## config.mk

```make
export PLATFORM = ihp-sg13g2
export DESIGN_NAME = one_hot_iterator_flat
export DESIGN_NICKNAME = d
export VERILOG_FILES = /design/src/rtl/one_hot_iterator_if.sv /design/src/rtl/one_hot_iterator.sv /design/src/flat_wrapper.sv
export SDC_FILE = /design/constraint.sdc
export NUM_CORES = 1
export LEC_CHECK = 0
export ABC_AREA = 1
export BUFFER_PORTS_ARGS = -buffer_cell sg13g2_buf_2
export CAP_MARGIN = 15
export CELL_PAD_IN_SITES_DETAIL_PLACEMENT = 1
export CELL_PAD_IN_SITES_GLOBAL_PLACEMENT = 1
export CORE_MARGIN = 20
export CORE_UTILIZATION = 41
export CTS_BUF_LIST = sg13g2_buf_16
export CTS_CLUSTER_SIZE = 6
export DETAILED_ROUTE_END_ITERATION = 8
export HOLD_SLACK_MARGIN = 0.02
export PLACE_DENSITY_LB_ADDON = 0.1
export REMOVE_ABC_BUFFERS = 1
export SLEW_MARGIN = 0
export SYNTH_ARGS = -nofsm -noshare
export SYNTH_HDL_FRONTEND = slang
export SYNTH_SLANG_ARGS = --single-unit
```

## constraint.sdc

```tcl
create_clock -name clock -period 1.3 [get_ports clock]
set_input_delay 0.26 -clock clock [delete_from_list [all_inputs] [get_ports clock]]
set_output_delay 0.26 -clock clock [all_outputs]
set_load 0.02 [all_outputs]
```

## src/rtl/one_hot_iterator_if.sv

```systemverilog
// Handshake bundle for one_hot_iterator: vector input side and one-hot beat output side.
interface one_hot_iterator_if #(
  parameter int unsigned WIDTH = 8
);
  localparam int unsigned INDEX_WIDTH = $clog2(WIDTH);

  logic                   data_valid;
  logic                   data_ready;
  logic [WIDTH-1:0]       data;
  logic                   one_hot_valid;
  logic                   one_hot_ready;
  logic [WIDTH-1:0]       one_hot;
  logic [INDEX_WIDTH-1:0] index;
  logic                   last;
  logic                   empty;

  // Producer of vectors and consumer of beats
  modport master (
    output data_valid, data, one_hot_ready,
    input  data_ready, one_hot_valid, one_hot, index, last, empty
  );

  // The iterator itself
  modport slave (
    input  data_valid, data, one_hot_ready,
    output data_ready, one_hot_valid, one_hot, index, last, empty
  );
endinterface

```

## src/rtl/one_hot_iterator.sv

```systemverilog
// Drains a multi-bit vector as a stream of one-hot beats, lowest set bit first,
// with binary index, last and empty flags; beat outputs come straight from flops.
module one_hot_iterator #(
  parameter int unsigned WIDTH = 8
) (
  input  logic              clock,
  input  logic              resetn,
  one_hot_iterator_if.slave bus
);
  localparam int unsigned INDEX_WIDTH = $clog2(WIDTH);

  typedef enum logic {
    IDLE = 1'b0,
    BUSY = 1'b1
  } state_e;

  state_e                 state_q, state_d;
  logic [WIDTH-1:0]       remaining_q, remaining_d;
  logic                   zero_q, zero_d;
  logic                   one_hot_valid_q, one_hot_valid_d;
  logic [WIDTH-1:0]       one_hot_q, one_hot_d;
  logic [INDEX_WIDTH-1:0] index_q, index_d;
  logic                   last_q, last_d;
  logic                   empty_q, empty_d;

  logic                   data_ready_c;
  logic                   xfer_c;
  logic                   accept_c;

  // Next state plus the beat that the next state will present
  always_comb begin
    state_d         = state_q;
    remaining_d     = remaining_q;
    zero_d          = zero_q;
    one_hot_valid_d = 1'b0;
    one_hot_d       = '0;
    index_d         = '0;
    last_d          = 1'b0;
    empty_d         = 1'b0;

    xfer_c       = one_hot_valid_q & bus.one_hot_ready;
    data_ready_c = (state_q == IDLE) | (xfer_c & last_q);
    accept_c     = bus.data_valid & data_ready_c;

    case (state_q)
      IDLE: begin
        if (accept_c) begin
          remaining_d = bus.data;
          zero_d      = (bus.data == '0);
          state_d     = BUSY;
        end
      end
      BUSY: begin
        if (xfer_c) begin
          if (!last_q) begin
            remaining_d = remaining_q & ~one_hot_q;
          end else if (accept_c) begin
            remaining_d = bus.data;
            zero_d      = (bus.data == '0);
          end else begin
            remaining_d = '0;
            zero_d      = 1'b0;
            state_d     = IDLE;
          end
        end
      end
      default: state_d = IDLE;
    endcase

    // Decode ahead of the edge so the beat is registered, not decoded from flops
    if (state_d == BUSY) begin
      one_hot_valid_d = 1'b1;
      one_hot_d       = remaining_d & ~(remaining_d - WIDTH'(1));
      last_d          = (remaining_d & (remaining_d - WIDTH'(1))) == '0;
      empty_d         = zero_d;
      for (int unsigned i = 0; i < WIDTH; i++) begin
        if (one_hot_d[i]) index_d = INDEX_WIDTH'(i);
      end
    end
  end

  always_ff @(posedge clock) begin
    if (!resetn) begin
      state_q         <= IDLE;
      remaining_q     <= '0;
      zero_q          <= 1'b0;
      one_hot_valid_q <= 1'b0;
      one_hot_q       <= '0;
      index_q         <= '0;
      last_q          <= 1'b0;
      empty_q         <= 1'b0;
    end else begin
      state_q         <= state_d;
      remaining_q     <= remaining_d;
      zero_q          <= zero_d;
      one_hot_valid_q <= one_hot_valid_d;
      one_hot_q       <= one_hot_d;
      index_q         <= index_d;
      last_q          <= last_d;
      empty_q         <= empty_d;
    end
  end

  assign bus.data_ready    = data_ready_c;
  assign bus.one_hot_valid = one_hot_valid_q;
  assign bus.one_hot       = one_hot_q;
  assign bus.index         = index_q;
  assign bus.last          = last_q;
  assign bus.empty         = empty_q;
endmodule

```

## src/flat_wrapper.sv

```systemverilog
// flat-port wrapper written by rule: the top's interface ports become plain ports
module one_hot_iterator_flat 
#(
  parameter int unsigned WIDTH = 8
)
  (clock, resetn, bus_data_valid, bus_data, bus_one_hot_ready, bus_data_ready, bus_one_hot_valid, bus_one_hot, bus_index, bus_last, bus_empty);
  one_hot_iterator_if #(.WIDTH(WIDTH)) bus_i ();
  input  logic clock;
  input  logic resetn;
  input wire logic [$bits(bus_i.data_valid)-1:0] bus_data_valid;
  input wire logic [$bits(bus_i.data)-1:0] bus_data;
  input wire logic [$bits(bus_i.one_hot_ready)-1:0] bus_one_hot_ready;
  output wire logic [$bits(bus_i.data_ready)-1:0] bus_data_ready;
  output wire logic [$bits(bus_i.one_hot_valid)-1:0] bus_one_hot_valid;
  output wire logic [$bits(bus_i.one_hot)-1:0] bus_one_hot;
  output wire logic [$bits(bus_i.index)-1:0] bus_index;
  output wire logic [$bits(bus_i.last)-1:0] bus_last;
  output wire logic [$bits(bus_i.empty)-1:0] bus_empty;
  assign bus_i.data_valid = bus_data_valid;
  assign bus_i.data = bus_data;
  assign bus_i.one_hot_ready = bus_one_hot_ready;
  assign bus_data_ready = bus_i.data_ready;
  assign bus_one_hot_valid = bus_i.one_hot_valid;
  assign bus_one_hot = bus_i.one_hot;
  assign bus_index = bus_i.index;
  assign bus_last = bus_i.last;
  assign bus_empty = bus_i.empty;
  one_hot_iterator #(.WIDTH(WIDTH)) u_core (.clock(clock), .resetn(resetn), .bus(bus_i));
endmodule
```

==> metrics.md, run 1 <==
| Metric | Value |
|---|---|
| Most common cell after layout, fill and taps aside | buf_1 |
| Clock-pin slew on the worst setup and hold paths | 20 ps |
| Unrepaired setup endpoints after global routing | true |
| Hold_buf cts | 0 |
| Max clock buf depth | 2 |
| Max-fanout violation count | 0 |
| Fraction of layout cells with a size suffix above 1 | 0.266 |
| CTS Buf Count | 5 |
| Initial core utilization | 0.430 |
| Mapped Avg Cell Area | 14.9 um^2 |
| GR Overflow Total | 0 |
| Finished Layout Cells | 233 |
| Largest net degree at the start of global routing | 8 |
| Most frequent cells in the layout | 34 x buf_1, 29 x buf_2, 23 x tiehi |
| Final-report hold violation count | 0 |
| Status | complete, but fails checks |
| Vias in the first global route | 1195 |
| Pre-CTS setup slack | -137 ps |
| PD cells | 667 mW/mm^2 |
| Root Driver | buf_16 |
| Worst stage delay on the critical path | 210 ps |
| Worst-margin pin slew | 205 ps |
| Required @ worst endpoint | 1310 ps |
| Die area | 0.0123 mm^2 |
| Final WS setup | -29.9 ps |
| Unique cell type count in the Yosys netlist | 19 |
| Synth Instances | 139 |
| Synthesized area | 0.00207 mm^2 |
| Routed wire length | 5280 um |
| # fillers | 361 |
| Type of the most critical hold path | in2reg |
| Crit Path Max Fanout | 6 |
| H-tree depth | 2 |
| Nets | 246 |
| TAP cells | 0 |
| Drt wl/cell | 22.6 um |
| First-pass GRT wire length | 7740 um |
| Via-to-Cell Ratio | 5.06 |
| GP Congestion | 0.503 |
| Arr. time, crit path | 1340 ps |
| CP max-delay cell | dfrbpq_2 |
| Violated checks | setup timing |
| Synth warnings | 1 |
| Violation count after the first detailed-route iteration | 49 |
| Crit path time final | 1330 ps |
| DRC viols | 0 |
| All-Layer GR Usage | 0.0579 |
| Worst setup path class | reg2reg |
| Area occupied by multi-input gates | 840 um^2 |
| DP Cell Count | 219 |
| Reg area | 0.00113 mm^2 |
| Layout area overhead | 47.7% |
| CTS Sinks | 23 |
| Cell mode on critical path | nor2_2 |
| Sequential area share after synthesis | 0.545 |
| Max VDD drop | 0.00765 V |
| CP startpoint kind | flip-flop |
| Final Cycle Share | 1.02 |
| Vias | 1180 |
| Crit. End Element | flip-flop |
| Row count | 18 |
| # diodes | 0 |
| Max_slew headroom | 0.918 |
| Crit-path cells | nor2_2 -> buf_1 -> o21ai_1 -> nor2_2 -> nor2_2 -> nand3_1 -> buf_1 -> nand2_1 -> o21ai_1 -> nor2_1 -> nor2b_1 |
| Remaining antenna violation count | 0 |
| Setup Viol. Count Final | 1 |
| Clock Latency Late Sink | 130 ps |
| I/O pin count | 27 |
| Fmax achieved | 752 MHz |
| Die X | 111 um |
| Flop-to-flop setup slack | -30 ps |
| Die Ht | 111 um |
| Clock skew | 2.43 ps |
| Initial antenna violation count | 0 |
| CTS tree | built |
| Max-cap viol count | 0 |
| Flops & latches, synth | 23 |
| LEAKAGE | 98.1 nW |
| Pre-antenna DRT Iters | 4 |
| Post-DP HPWL | 3870 um |
| Core ar. | 0.00480 mm^2 |
| Max Transition Viols Final | 0 |
| # port buffers | 26 |
## metal layers
metal   GRT usage  wire length (um)  share of wire
Metal2      0.154              3060           0.58
Metal3     0.0862              2160           0.41
Metal4          0                55          0.010
Metal5          0                 0              0
## cells in the mapped netlist, drive strengths merged
master / n / area (um^2)
tiehi: 1 / 7.26
o21ai: 7 / 63.5
a21oi: 5 / 45.4
nand3: 10 / 90.7
nand3b: 1 / 12.7
dfrbpq: 23 / 1130
and2: 4 / 36.3
nor4: 3 / 32.7
nand4: 2 / 21.8
a22oi: 1 / 10.8
nand2: 23 / 189
nor3: 3 / 34.5
nor2b: 7 / 63.5
nor2: 27 / 210
inv: 22 / 122
## final timing paths
path / from / to / cells after the start
setup reg to reg: u_core.bus.one_hot_valid / u_core.bus.last / 11
setup / recovery: u_core.bus.one_hot_valid / u_core.bus.last / 11
hold / removal: resetn / u_core.zero_q / 2
hold reg to reg: u_core.zero_q / u_core.bus.empty / 3
## timing repair
| item | CTS | global route |
|---|---|---|
| resized for setup | 2 | 14 |
| endpoints found under the setup margin | 7 | 9 |
| pin swaps | 1 | 17 |
| setup buffers | 1 | 9 |
## cell type report
class	count	area share
Timing Repair Buffer	66	0.181
Sequential cell	23	0.370
Clock inverter	1	0.00178
Clock buffer	5	0.0743
Multi-Input combinational cell	93	0.275
Inverter	22	0.0422
Tie cell	23	0.0547
## critical path: cells and delay by family, from the launching register on
kind                   cells  cell delay, ps
AO/OA/AOI/OAI              2             190
AND/OR/NAND/NOR            7             590
buffers and inverters      2             210
flip-flops                 1             210
## where the power goes
| part | internal [mW] | switching [mW] |
|---|---|---|
| sequential | 1.01 | 0.0107 |
| clock | 0.562 | 0.220 |
| combinational | 0.0929 | 0.144 |
## cells by family after synthesis
logic type | synth area share
DFF | 0.545
AOI/OAI and AO/OA | 0.0579
buffers and inverters | 0.0588
and+or+nand+nor | 0.335
other | 0.00351
## state kept, by name, indices dropped and copies added (netlist names)
signal and count:
u_core.bus.one_hot 8, u_core.remaining_q 8, u_core.bus.index 3, u_core.bus.empty 1
u_core.bus.last 1, u_core.bus.one_hot_valid 1, u_core.zero_q 1
## metrics by stage
stage | hold slack [ps] | setup TNS, ps | power [mW] | utilization | cell area, um^2
floorplan | 348 | 0 | 1.13 | - | 2230
global placement | 365 | -464 | 1.23 | 0.563 | 2710
detailed placement | 374 | -752 | 1.23 | 0.563 | 2710
CTS | 292 | 0 | 2.02 | 0.617 | 2960
global route | 298 | -686 | 2.10 | 0.636 | 3050
finish | 296 | -29.9 | 2.04 | 0.636 | 3050
No activity file was read; power rests on OpenSTA's default activity.
==> run 2: changes to the inputs <==
CELL_PAD_IN_SITES_DETAIL_PLACEMENT = default   (was 1)
CELL_PAD_IN_SITES_GLOBAL_PLACEMENT = default   (was 1)
CORE_UTILIZATION = 53   (was 41)
GPL_TIMING_DRIVEN = 1   (was default)
PLACE_DENSITY = 0.79   (was default)
PLACE_DENSITY_LB_ADDON = default   (was 0.1)
==> metrics.md, run 2 (synthesis gave the netlist of run 1 again) <==
| Metric | Value |
|---|---|
| Initial core utilization | 0.589 (was 0.430) |
| Row count | 15 (was 18) |
| Layout area overhead | 52.8% (was 47.7%) |
| Int Power | 1.68 mW (was 1.66 mW) |
| CTS tree | built (unchanged) |
| Hold path depth | 2 (unchanged) |
| Max-fanout violation count | 0 (unchanged) |
| Most common cell after layout, fill and taps aside | buf_1 (unchanged) |
| DR WL Metal4 | 687 um (was 55 um) |
| Root Driver | buf_16 (unchanged) |
| Clock share of power | 0.374 (was 0.384) |
| Largest net degree at the start of global routing | 8 (unchanged) |
| Max VDD drop | 0.00898 V (was 0.00765 V) |
| First-pass GRT wire length | 7790 um (was 7740 um) |
| WL Metal3 | 2450 um (was 2160 um) |
| Type of the most critical hold path | in2reg (unchanged) |
| Routed wire length | 6160 um (was 5280 um) |
| CTS Sinks | 23 (unchanged) |
| Hold Path Origin | resetn (unchanged) |
| Remaining antenna violation count | 0 (unchanged) |
| CTS Buf Count | 5 (unchanged) |
| Finished Layout Cells | 240 (was 233) |
| Clock Latency Late Sink | 130 ps (about the same) |
| Nets | 253 (was 246) |
| GP Congestion | 0.526 (was 0.503) |
| Vias | 1371 (was 1180) |
| Unrepaired setup endpoints after global routing | true (unchanged) |
| TAP cells | 0 (unchanged) |
| Status | complete, but fails checks (unchanged) |
| Worst-margin pin slew | 193 ps (was 205 ps) |
| Most frequent cells in the layout | 39 x buf_1, 28 x buf_2, 23 x tiehi (was 34 x buf_1, 29 x buf_2, 23 x tiehi) |
| Worst r2r src | u_core.bus.one_hot_valid (unchanged) |
| Arr. time, crit path | 1390 ps (was 1340 ps) |
| Final-report hold violation count | 0 (unchanged) |
| Top sig layer | Metal4 (unchanged) |
| Core ar. | 0.00351 mm^2 (was 0.00480 mm^2) |
| Flop-to-flop setup slack | -100 ps (was -30 ps) |
| Fmax achieved | 717 MHz (was 752 MHz) |
| Crit. End Element | flip-flop (unchanged) |
| Required @ worst endpoint | 1300 ps (was 1310 ps) |
| Pre-antenna DRT Iters | 4 (unchanged) |
| Post-DP HPWL | 3510 um (was 3870 um) |
| Setup Viol. Count Final | 8 (was 1) |
| Worst-case reg-to-reg path depth | 13 (was 11) |
| # port buffers | 26 (unchanged) |
| Violation count after the first detailed-route iteration | 171 (was 49) |
| Final Cycle Share | 1.07 (was 1.02) |
| Seq pwr share | 0.492 (was 0.500) |
| Max Transition Viols Final | 0 (unchanged) |
| Max-cap viol count | 0 (unchanged) |
| Max clock buf depth | 2 (unchanged) |
| GR Overflow Total | 0 (unchanged) |
| Crit Path Max Fanout | 4 (was 6) |
| Die X | 102 um (was 111 um) |
| Final WS setup | -95.4 ps (was -29.9 ps) |
| DP Cell Count | 220 (was 219) |
| Die Ht | 102 um (was 111 um) |
| I/O pin count | 27 (unchanged) |
| H-tree depth | 2 (unchanged) |
| Drt wl/cell | 25.7 um (was 22.6 um) |
| DRC viols | 0 (unchanged) |
| Vias in the first global route | 1190 (was 1195) |
| Die area | 0.0105 mm^2 (was 0.0123 mm^2) |
| Initial antenna violation count | 0 (unchanged) |
| Hold Crit Endpoint | u_core.zero_q (unchanged) |
| PD cells | 655 mW/mm^2 (was 667 mW/mm^2) |
| Switch share | 0.189 (was 0.184) |
| Total power | 2.07 mW (was 2.04 mW) |
| # diodes | 0 (unchanged) |
| Max_slew headroom | 0.923 (was 0.918) |
| Reg2reg end | u_core.bus.last (unchanged) |
| Net switching power | 390 uW (was 375 uW) |
| WL Metal2 | 3010 um (was 3060 um) |
| LEAKAGE | 52.4 nW (was 98.1 nW) |
| Clock skew | 1.18 ps (was 2.43 ps) |
| Fraction of layout cells with a size suffix above 1 | 0.283 (was 0.266) |
| Clock-pin slew on the worst setup and hold paths | 20 ps (about the same) |
| Violated checks | setup timing (unchanged) |
| Combinational Power Share | 0.134 (was 0.116) |
| Hold_buf cts | 0 (unchanged) |
| CP startpoint kind | flip-flop (unchanged) |
| Worst setup path class | reg2reg (unchanged) |
| Via-to-Cell Ratio | 5.71 (was 5.06) |
| Crit path time final | 1400 ps (was 1330 ps) |
| All-Layer GR Usage | 0.0679 (was 0.0579) |
==> run 2: worst max-delay path, stage by stage, from the launching register on <==
cell	delay (ps)
dfrbpq_2	210
buf_8	80
nand2_1	60
nor2_1	90
nor2b_1	80
nand2_2	50
nand2_2	60
nor2_2	70
nand3_1	150
nor2b_1	130
nand3_1	90
nand2_1	50
nand2_1	50
nor2b_1	90
==> run 2: cell type report <==
class	instances	area (um^2)
tie	23	167
inverter	22	134
clock inverter	1	5.44
fill	99	354
timing repair buffer	73	633
clock buffer	5	227
multi-input combinational	93	860
sequential	23	1130
==> run 2: stage by stage <==
stage	util	area [um^2]	TNS (ps)	setup slack, ps	hold slack (ps)
floorplan	-	2230	0	39.5	348
global placement	0.774	2720	-384	-80.5	369
detailed placement	0.774	2720	-681	-117	370
CTS	0.863	3030	-6.87	-6.87	295
global route	0.899	3160	-1210	-197	298
finish	0.899	3160	-480	-95.4	304
==> run 2: worst max-delay path by stage <==
| stage | from | to | slack (ps) | depth (start not counted) |
|---|---|---|---|---|
| after floorplan | u_core.bus.last | u_core.bus.index[2] | 40 | 10 |
| after CTS | u_core.bus.one_hot_valid | u_core.bus.index[2] | -7 | 10 |
| after global routing | u_core.bus.one_hot_valid | u_core.bus.last | -200 | 13 |
| after global placement | bus_one_hot_ready | u_core.bus.last | -80 | 13 |
| final | u_core.bus.one_hot_valid | u_core.bus.last | -100 | 13 |
| after detailed placement | bus_one_hot_ready | u_core.bus.last | -120 | 13 |
==> run 2: power groups by stage <==
stage	Combinational [mW]	Sequential (mW)	Clock, mW
2_1_floorplan	0.101	1.03	0
3_3_place_gp	0.203	1.02	0
3_5_place_dp	0.208	1.02	0
4_1_cts	0.229	1.02	0.777
5_1_grt	0.301	1.02	0.801
6_report	0.277	1.02	0.773
==> run 2: repair_timing <==
item                                    CTS  global route
setup buffers                             8             8
endpoints found under the setup margin    7            11
resized for setup                         5            16
pin swaps                                 9            15
cloned                                    0             0
==> run 2: routing by layer <==
| metal | GRT usage | vias to the layer above |
|---|---|---|
| Metal4 | 0.00732 | 0 |
| Metal5 | 0 | - |
| Metal1 | - | 641 |
| Metal3 | 0.0923 | 95 |
| Metal2 | 0.185 | 635 |
==> run 3: changes to the inputs <==
ABC_AREA = default   (was 1)
CORE_UTILIZATION = 54   (was 53)
PLACE_DENSITY = 0.8   (was 0.79)
==> metrics.md, run 3 <==
| Metric | Value |
|---|---|
| CP startpoint | u_core.bus.one_hot_valid (unchanged) |
| Die X | 103 um (was 102 um) |
| Max Transition Viols Final | 0 (unchanged) |
| Clock skew | 1.86 ps (was 1.18 ps) |
| All-Layer GR Usage | 0.0655 (was 0.0679) |
| Max clock buf depth | 2 (unchanged) |
| GR Overflow Total | 0 (unchanged) |
| Post-synth top area cell | dfrbpq_1 (unchanged) |
| Worst setup path class | reg2reg (unchanged) |
| Crit Path Max Fanout | 6 (was 4) |
| Status | completed (was complete, but fails checks) |
| DRC viols | 0 (unchanged) |
| Drt wl/cell | 23.4 um (was 25.7 um) |
| Layout area overhead | 34.4% (was 52.8%) |
| First-pass GRT wire length | 7430 um (was 7790 um) |
| Required @ worst endpoint | 1300 ps (about the same) |
| Top-area cell type share of the netlist area | 0.521 (was 0.545) |
| Remaining antenna violation count | 0 (unchanged) |
| Ys flop type | dfrbpq_1 (unchanged) |
| GP Congestion | 0.486 (was 0.526) |
| Post-DP HPWL | 3710 um (was 3510 um) |
| Most frequent cell after synthesis | dfrbpq_1 |
| Vias in the first global route | 1140 (was 1190) |
| # diodes | 0 (unchanged) |
| CTS tree | built (unchanged) |
| Dpl cell area | 0.00261 mm^2 (was 0.00272 mm^2) |
| Most common cell after layout, fill and taps aside | buf_2 (was buf_1) |
| Mapped Avg Cell Area | 16.4 um^2 (was 14.9 um^2) |
| Synth Instances | 132 (was 139) |
| Reg area | 0.00113 mm^2 (unchanged) |
| Largest net degree at the start of global routing | 9 (was 8) |
| Setup Viol. Count Final | 0 (was 8) |
| # port buffers | 26 (unchanged) |
| Final WS setup | 99.2 ps (was -95.4 ps) |
| Flops & latches, synth | 23 (unchanged) |
| Total power | 2.05 mW (was 2.07 mW) |
| Root Driver | buf_16 (unchanged) |
| CP startpoint kind | flip-flop (unchanged) |
| Vias | 1193 (was 1371) |
| Sequential area share after synthesis | 0.521 (was 0.545) |
| Synth warnings | 1 (unchanged) |
| Ranking of synthesized cells by area | dfrbpq_1 52%, nor2_1 5.4%, a21oi_1 4.6%, a221oi_1 4.0%, and2_1 3.4% (was dfrbpq_1 55%, nor2_1 8.1%, nand2_1 6.0%, inv_1 5.5%, nand3_1 4.4%) |
| I/O pin count | 27 (unchanged) |
| PD cells | 704 mW/mm^2 (was 655 mW/mm^2) |
| Die Ht | 103 um (was 102 um) |
| H-tree depth | 2 (unchanged) |
| Fraction of layout cells with a size suffix above 1 | 0.233 (was 0.283) |
| Clock Latency Late Sink | 130 ps (about the same) |
| Initial antenna violation count | 0 (unchanged) |
| Most frequent cells in the layout | 30 x buf_2, 23 x tiehi, 21 x dfrbpq_1 (was 39 x buf_1, 28 x buf_2, 23 x tiehi) |
| Type of the most critical hold path | in2reg (unchanged) |
| Hold_buf cts | 0 (unchanged) |
| Hold Path Origin | resetn (unchanged) |
| Worst-margin pin slew | 221 ps (was 193 ps) |
| Unique cell type count in the Yosys netlist | 29 (was 19) |
| Final-report hold violation count | 0 (unchanged) |
| Synthesized area | 0.00216 mm^2 (was 0.00207 mm^2) |
| Unrepaired setup endpoints after global routing | false (was true) |
| Core ar. | 0.00380 mm^2 (was 0.00351 mm^2) |
| Crit. End Element | flip-flop (unchanged) |
| Row count | 16 (was 15) |
| Area occupied by multi-input gates | 907 um^2 (was 860 um^2) |
| # fillers | 166 (was 99) |
| TAP cells | 0 (unchanged) |
| Synth top cells by count | 23 x dfrbpq_1, 16 x nor2_1, 12 x inv_1, 11 x a21oi_1 (was 23 x dfrbpq_1, 23 x nor2_1, 21 x inv_1, 17 x nand2_1, 10 x nand3_1) |
| Max-cap viol count | 0 (unchanged) |
| Worst r2r src | u_core.bus.one_hot_valid (unchanged) |
| Initial core utilization | 0.569 (was 0.589) |
| Pre-CTS setup slack | -72.7 ps (was -117 ps) |
| Nets | 215 (was 253) |
| Final Cycle Share | 0.924 (was 1.07) |
| Violation count after the first detailed-route iteration | 95 (was 171) |
| Via-to-Cell Ratio | 5.91 (was 5.71) |
| Max_slew headroom | 0.912 (was 0.923) |
| Design Area, Final | 0.00291 mm^2 (was 0.00316 mm^2) |
| Arr. time, crit path | 1200 ps (was 1390 ps) |
| Pre-antenna DRT Iters | 4 (unchanged) |
| WL Metal3 | 1900 um (was 2450 um) |
| Fmax achieved | 833 MHz (was 717 MHz) |
| Clock-pin slew on the worst setup and hold paths | 20 ps (about the same) |
| LEAKAGE | 76.0 nW (was 52.4 nW) |
| DR WL Metal4 | 485 um (was 687 um) |
| Max-fanout violation count | 0 (unchanged) |
| Max VDD drop | 0.0105 V (was 0.00898 V) |
| WL Metal2 | 2350 um (was 3010 um) |
| Routed wire length | 4730 um (was 6160 um) |
| Die area | 0.0107 mm^2 (was 0.0105 mm^2) |
| CTS Buf Count | 5 (unchanged) |
| Crit path time final | 1200 ps (was 1400 ps) |
| CTS Sinks | 23 (unchanged) |
## run 3: changes by cell type in the layout (fill, tap and decap cells not counted), sizes merged, moves of 6 or more
cell,previous run,this run
inv,23,13
a221oi,0,6
or2,0,8
nor2,27,17
nand2,23,7
buf,78,51
nand3,10,2
a21oi,5,12
## run 3: worst paths after layout
kind / slack, ps / cells past startpoint / to
worst max-delay path: 100 / 6 / u_core.bus.last
worst min-delay path: 300 / 2 / u_core.remaining_q[0]
worst max register to register: 100 / 6 / u_core.bus.last
worst min register to register: 340 / 2 / u_core.zero_q
## run 3: critical path: stages (launching register included)
cell,delay (ps)
dfrbpq_2,210
buf_1,130
a21oi_1,150
nor4_2,240
buf_1,130
nand4_1,110
a22oi_1,100
## run 3: cell families (layout without fill, tap and decap cells)
family	count (synthesis)	count (layout)	synth area share
AOI/OAI and AO/OA	31	31	0.155
and+or+nand+nor	61	61	0.258
buffers and inverters	16	64	0.0629
other	1	23	0.00336
DFF	23	23	0.521
## run 3: power breakdown
part	total (mW)	internal, mW	switching, mW
Combinational	0.251	0.102	0.149
Clock	0.770	0.562	0.208
Sequential	1.03	1.01	0.0143
## run 3: area by class of cell
class / count / share of cell area
clock buffers: 5 / 0.0780
repair buffers: 46 / 0.139
tie cells: 23 / 0.0574
multi-input cells: 92 / 0.312
clock inverters: 1 / 0.00187
inverters: 12 / 0.0225
flip-flops and latches: 23 / 0.389
## run 3: what timing repair did
action | 4_1_cts | 5_1_grt
endpoints found under the hold margin | 0 | 0
resized for setup | 0 | 8
gates cloned | 0 | 0
pin swaps | 1 | 4
setup buffers | 1 | 3
setup endpoints to repair | 2 | 8
## run 3: routing by layer
layer   global-route usage  share of wire
Metal4              0.0106           0.10
Metal3              0.0889           0.40
Metal2               0.176           0.50
Metal5                   0              0
## run 3: metrics by stage
stage / cells / setup TNS (ps) / hold WS (ps) / utilization
floorplan: 150 / 0 / 283 / -
global placement: 192 / -35.8 / 303 / 0.685
detailed placement: 192 / -210 / 314 / 0.685
CTS: 199 / 0 / 300 / 0.752
global route: 202 / 0 / 303 / 0.764
finish: 202 / 0 / 304 / 0.764
